==> src/rtl/fetch_unit_if.sv <==
// Fetch unit bus: memory port 0, redirect input and instruction handshake.
// master = fetch side, slave = memory/execute/decode side.
interface fetch_unit_if;
   logic [7:0]  MEM_ADDR;
   logic [15:0] MEM_WD;
   logic        MEM_WE;
   logic [15:0] MEM_RD;
   logic        BR_TAKEN;
   logic [7:0]  BR_TARGET;
   logic [15:0] INSTR;
   logic [7:0]  INSTR_PC;
   logic        INSTR_VALID;
   logic        INSTR_READY;

   modport master (
      output MEM_ADDR, MEM_WD, MEM_WE,
      input  MEM_RD,
      input  BR_TAKEN, BR_TARGET,
      output INSTR, INSTR_PC, INSTR_VALID,
      input  INSTR_READY
   );

   modport slave (
      input  MEM_ADDR, MEM_WD, MEM_WE,
      output MEM_RD,
      output BR_TAKEN, BR_TARGET,
      input  INSTR, INSTR_PC, INSTR_VALID,
      output INSTR_READY
   );
endinterface

==> src/rtl/fetch_unit.sv <==
// Instruction fetch: PC, one outstanding read, 2-entry instruction buffer.
// Optional macro FETCH_STALL_CNT_EN adds a saturating STALL_CNT output.
module fetch_unit #(
   parameter logic [7:0] RESET_PC = 8'h00
) (
   input  logic         CLK,
   input  logic         RST,
`ifdef FETCH_STALL_CNT_EN
   output logic [15:0]  STALL_CNT,
`endif
   fetch_unit_if.master bus
);

   typedef enum logic [1:0] {
      EMPTY = 2'd0,
      ONE   = 2'd1,
      FULL  = 2'd2
   } state_t;

   state_t      state_q;
   state_t      state_d;
   logic [7:0]  pc_q;
   logic [7:0]  iss_pc_q;
   logic        inflight_q;
   logic [7:0]  ent_pc  [2];
   logic [15:0] ent_ins [2];

   logic        br;
   logic        valid;
   logic        deq;
   logic        enq;
   logic        issue;
   logic        wr_hi;
   logic [1:0]  cnt;
   logic [2:0]  occ;

   // Handshake decode, issue decision and buffer write slot
   always_comb begin
      br    = bus.BR_TAKEN;
      valid = (state_q != EMPTY);
      deq   = valid & bus.INSTR_READY;
      enq   = inflight_q & ~br;
      cnt   = state_q;
      occ   = {1'b0, cnt} + {2'b0, inflight_q} - {2'b0, deq};
      issue = br | (occ < 3'd2);
      wr_hi = ((state_q == ONE) & ~deq) | (state_q == FULL);
   end

   // Occupancy FSM register
   always_ff @(posedge CLK) begin
      if (RST) state_q <= EMPTY;
      else     state_q <= state_d;
   end

   // Occupancy next state; a redirect flushes the buffer
   always_comb begin
      state_d = state_q;
      if (br) begin
         state_d = EMPTY;
      end else begin
         unique case (state_q)
            EMPTY: if (enq) state_d = ONE;
            ONE: begin
               if (enq & ~deq)      state_d = FULL;
               else if (~enq & deq) state_d = EMPTY;
            end
            FULL: if (deq & ~enq)   state_d = ONE;
            default: state_d = EMPTY;
         endcase
      end
   end

   // PC, issued address and outstanding-read flag
   always_ff @(posedge CLK) begin
      if (RST) begin
         pc_q       <= RESET_PC;
         iss_pc_q   <= RESET_PC;
         inflight_q <= 1'b0;
      end else if (br) begin
         pc_q       <= bus.BR_TARGET + 8'd1;
         iss_pc_q   <= bus.BR_TARGET;
         inflight_q <= 1'b1;
      end else if (issue) begin
         pc_q       <= pc_q + 8'd1;
         iss_pc_q   <= pc_q;
         inflight_q <= 1'b1;
      end else begin
         inflight_q <= 1'b0;
      end
   end

   // Buffer storage: pop shifts toward the head, push lands behind it
   always_ff @(posedge CLK) begin
      if (deq) begin
         ent_pc[0]  <= ent_pc[1];
         ent_ins[0] <= ent_ins[1];
      end
      if (enq) begin
         if (wr_hi) begin
            ent_pc[1]  <= iss_pc_q;
            ent_ins[1] <= bus.MEM_RD;
         end else begin
            ent_pc[0]  <= iss_pc_q;
            ent_ins[0] <= bus.MEM_RD;
         end
      end
   end

   // Output drive: read-only memory port and buffer head
   always_comb begin
      bus.MEM_ADDR    = br ? bus.BR_TARGET : pc_q;
      bus.MEM_WD      = 16'h0000;
      bus.MEM_WE      = 1'b0;
      bus.INSTR_VALID = valid;
      bus.INSTR       = valid ? ent_ins[0] : 16'h0000;
      bus.INSTR_PC    = valid ? ent_pc[0]  : 8'h00;
   end

`ifdef FETCH_STALL_CNT_EN
   // Saturating count of cycles with no instruction offered
   always_ff @(posedge CLK) begin
      if (RST)
         STALL_CNT <= 16'h0000;
      else if (!valid && STALL_CNT != 16'hFFFF)
         STALL_CNT <= STALL_CNT + 16'd1;
   end
`endif

endmodule

==> src/flat_wrapper.sv <==
// flat-port wrapper written by rule: the top's interface ports become plain ports
module fetch_unit_flat 
#(
   parameter logic [7:0] RESET_PC = 8'h00
)
  (CLK, RST, bus_MEM_ADDR, bus_MEM_WD, bus_MEM_WE, bus_MEM_RD, bus_BR_TAKEN, bus_BR_TARGET, bus_INSTR, bus_INSTR_PC, bus_INSTR_VALID, bus_INSTR_READY);
  fetch_unit_if bus_i ();
  input  logic CLK;
  input  logic RST;
  output wire logic [$bits(bus_i.MEM_ADDR)-1:0] bus_MEM_ADDR;
  output wire logic [$bits(bus_i.MEM_WD)-1:0] bus_MEM_WD;
  output wire logic [$bits(bus_i.MEM_WE)-1:0] bus_MEM_WE;
  input wire logic [$bits(bus_i.MEM_RD)-1:0] bus_MEM_RD;
  input wire logic [$bits(bus_i.BR_TAKEN)-1:0] bus_BR_TAKEN;
  input wire logic [$bits(bus_i.BR_TARGET)-1:0] bus_BR_TARGET;
  output wire logic [$bits(bus_i.INSTR)-1:0] bus_INSTR;
  output wire logic [$bits(bus_i.INSTR_PC)-1:0] bus_INSTR_PC;
  output wire logic [$bits(bus_i.INSTR_VALID)-1:0] bus_INSTR_VALID;
  input wire logic [$bits(bus_i.INSTR_READY)-1:0] bus_INSTR_READY;
  assign bus_MEM_ADDR = bus_i.MEM_ADDR;
  assign bus_MEM_WD = bus_i.MEM_WD;
  assign bus_MEM_WE = bus_i.MEM_WE;
  assign bus_i.MEM_RD = bus_MEM_RD;
  assign bus_i.BR_TAKEN = bus_BR_TAKEN;
  assign bus_i.BR_TARGET = bus_BR_TARGET;
  assign bus_INSTR = bus_i.INSTR;
  assign bus_INSTR_PC = bus_i.INSTR_PC;
  assign bus_INSTR_VALID = bus_i.INSTR_VALID;
  assign bus_i.INSTR_READY = bus_INSTR_READY;
  fetch_unit #(.RESET_PC(RESET_PC)) u_core (.CLK(CLK), .RST(RST), .bus(bus_i));
endmodule
==> config.mk <==
export PLATFORM = ihp-sg13g2
export DESIGN_NAME = fetch_unit_flat
export DESIGN_NICKNAME = d
export VERILOG_FILES = /design/src/rtl/fetch_unit_if.sv /design/src/rtl/fetch_unit.sv /design/src/flat_wrapper.sv
export SDC_FILE = /design/constraint.sdc
export NUM_CORES = 1
export LEC_CHECK = 0
export ABC_AREA = 1
export BUFFER_PORTS_ARGS = -buffer_cell sg13g2_buf_2
export CAP_MARGIN = 20
export CORE_ASPECT_RATIO = 1.1
export CORE_MARGIN = 24
export CORE_UTILIZATION = 55
export DETAILED_ROUTE_END_ITERATION = 6
export GPL_TIMING_DRIVEN = 0
export PLACE_DENSITY = 0.79
export REMOVE_ABC_BUFFERS = 1
export SETUP_SLACK_MARGIN = 0.02
export SYNTH_ARGS = -nofsm -noshare
export SYNTH_HDL_FRONTEND = slang
export SYNTH_SLANG_ARGS = --single-unit
==> constraint.sdc <==
create_clock -name CLK -period 1.3 [get_ports CLK]
set_input_delay 0.065 -clock CLK [delete_from_list [all_inputs] [get_ports CLK]]
set_output_delay 0.065 -clock CLK [all_outputs]
set_load 0.01 [all_outputs]
==> summary.txt <==
most frequent cells in the layout: inv_1 (76), tiehi (67), buf_2 (66)
GRT Residual Overflow: 0
slowest stage delay, CP: 220 ps
die area: 23400 µm²
Die H: 158 µm
input/output buffers: 60
Critical Path Stages: 10
max-fanout violation count: 1
gpl congestion: 0.527
fin nets: 622
Syn Area/Cell: 14.6 µm²
Die Wd: 148 µm
final cell count without fillers: 605
worst setup path class: reg2reg
Starting Density: 0.575
Wirelength per Cell: 21.0 µm
GRT Total Usage: 0.0770
Worst Path Buf+Inv: 4
row count: 28
most common cell after layout, fill and taps aside: inv_1
DRT Metal2 WL: 6910 µm
maximum VDD drop: 0.0137 V
Hold Path Stages: 4
Tmin final: 1200 ps
Yosys cell types: 26
core area: 10600 µm²
crit path DAT: 1410 ps
clk slew on worst S/H paths: 30 ps
Metal4 wire len: 411 µm
TAP cells: 0
yosys warns: 1
Final Instance Area: 8030 µm²
#FFs+latches synth: 67
CTS root buf: buf_4
Fmax: 0.833 GHz
Tot Pwr: 5.29 mW
DR WL Metal3: 5400 µm
Antenna Cells: 0
Max Cap Viol: 0
DP Worst Slack: -507 ps
placed standard-cell area: 7200 µm²
Placed Cells: 559
clk sinks: 67
power per standard cell area: 659 nW/µm²
startpoint types: register
final setup margin: 100 ps
Final Util: 0.760
Final Hold Vio Count: 0
Worst-Margin Slew: 205 ps
violated checks: fanout limit
Post-Synthesis Cells: 415
final period utilization: 0.923
post-DR vias/cell: 5.04
Routed Antenna Nets: 0
HPWL after DPL: 9620 µm
share of layout cells above drive strength 1: 0.174
Slowest cell on crit path: dfrbpq_2
HP Class: in2reg
r2r worst-path depth: 10
CTS buffer count: 17
CP top delay family: buffers and inverters
vias in the first global route: 3147
relative slew slack: 0.918
Seq/Total Area, Yosys: 0.540
largest net degree at the start of global routing: 17
DRT iter0 DRCs: 169
P_leak: 209 nW
Clock Path Buffers: 2
Syn-to-layout area delta: 32.2%
worst skew pair latency: 330 ps
clock skew: 7.60 ps
mapped cell area: 6070 µm²
Final setup violation count: 0
CP required: 1510 ps
Residual DRC: 0
Pre-Repair DR Iteration Count: 4
largest fanout on the critical path: 6
unrepaired setup endpoints after global routing: false
vias after detailed routing: 3048
first-pass GRT wire length: 20000 µm
CP endpoint kind: register
TritonCTS clock tree: done
critical path, cell by cell: inv_1 -> nand2_1 -> nand2_1 -> nor2_1 -> buf_2 -> buf_1 -> buf_1 -> nor3_1 -> a21oi_1 -> o21ai_1
status: finished with violations
htree depth: 4
final WL: 12700 µm
IO Pins: 78
Final Max Tran Viols: 0
initial antenna violation count: 0
[area by class of cell]
cell class                 count  area [µm²]
sequential                    67        3290
fill                         479        2540
multi-input combinational    243        2130
timing repair buffer         116        1180
tie                           84         610
clock buffer                  17         392
inverter                      65         361
clock inverter                13        70.8
[tightest hold or removal path, stage by stage]
cell	delay (ps)
buf_2	60
nand2b_1	70
nand2b_1	70
a21oi_1	60
[kinds of logic (layout without fill, tap and decap cells)]
kind of cell	count (synthesis)	count (layout)	synth area share
xor+xnor	4	4	0.00956
flops	67	67	0.540
buf+inv	103	211	0.110
simple gates	135	135	0.180
compound gates	103	103	0.155
other cells	2	84	0.00239
mux	1	1	0.00299
[synthesized netlist by cell type, drive strengths merged]
cell | count | area (µm²)
a22oi | 1 | 10.8
tielo | 1 | 7.26
nor2b | 4 | 39.9
nand3 | 4 | 36.3
tiehi | 1 | 7.26
nor2 | 58 | 425
xnor2 | 3 | 43.5
inv | 65 | 359
nand4 | 1 | 10.9
a21oi | 62 | 562
nand2 | 32 | 250
nor3 | 27 | 252
nand2b | 9 | 81.6
xor2 | 1 | 14.5
mux2 | 1 | 18.1
buf | 38 | 307
dfrbpq | 67 | 3280
a21o | 1 | 12.7
o21ai | 39 | 354
[power breakdown]
part           switching (mW)  internal [mW]  total [mW]
clock network           0.600          0.956        1.56
registers              0.0628           3.13        3.19
logic                   0.323          0.217       0.540
total                   0.985           4.31        5.29
[sequential cells by signal, indices dropped and copies added, names as in the netlist]
register,flops
u_core.cnt,2
u_core.ent_ins,32
u_core.inflight_q,1
u_core.pc_q,8
u_core.ent_pc,16
u_core.iss_pc_q,8
[per-layer routing]
layer,part of all wire,GRT usage
Metal2,0.54,0.198
Metal5,0,0
Metal3,0.42,0.119
Metal4,0.032,0.000805
[final timing paths]
kind,endpoint,slack (ps),start
hold / removal,u_core.iss_pc_q[6]$_SDFFE_PP0P_,20,bus_BR_TARGET[6]
hold reg to reg,u_core.ent_pc[1][5]$_DFFE_PP_,290,u_core.ent_pc[1][5]$_DFFE_PP_
setup reg to reg,u_core.ent_pc[0][3]$_DFFE_PP_,100,u_core.cnt[0]$_SDFFE_PP0P_
setup / recovery,u_core.ent_pc[0][3]$_DFFE_PP_,100,u_core.cnt[0]$_SDFFE_PP0P_
[stage by stage]
| step | setup TNS (ps) | hold slack [ps] |
|---|---|---|
| after CTS | 0 | 10.5 |
| after global routing | 0 | 4.01 |
| after global placement | -40900 | 238 |
| after floorplan | -11250 | 118 |
| after detailed placement | -10990 | 241 |
| final | 0 | 22.1 |
[repair_timing]
item | 4_1_cts | 5_1_grt
endpoints found under the hold margin | 38 | 0
pin swaps | 1 | 0
setup buffers | 1 | 0
endpoints found under the setup margin | 24 | 43
hold buffers | 17 | 0
resized for setup | 15 | 12
Power figures use the tool's default switching activity.
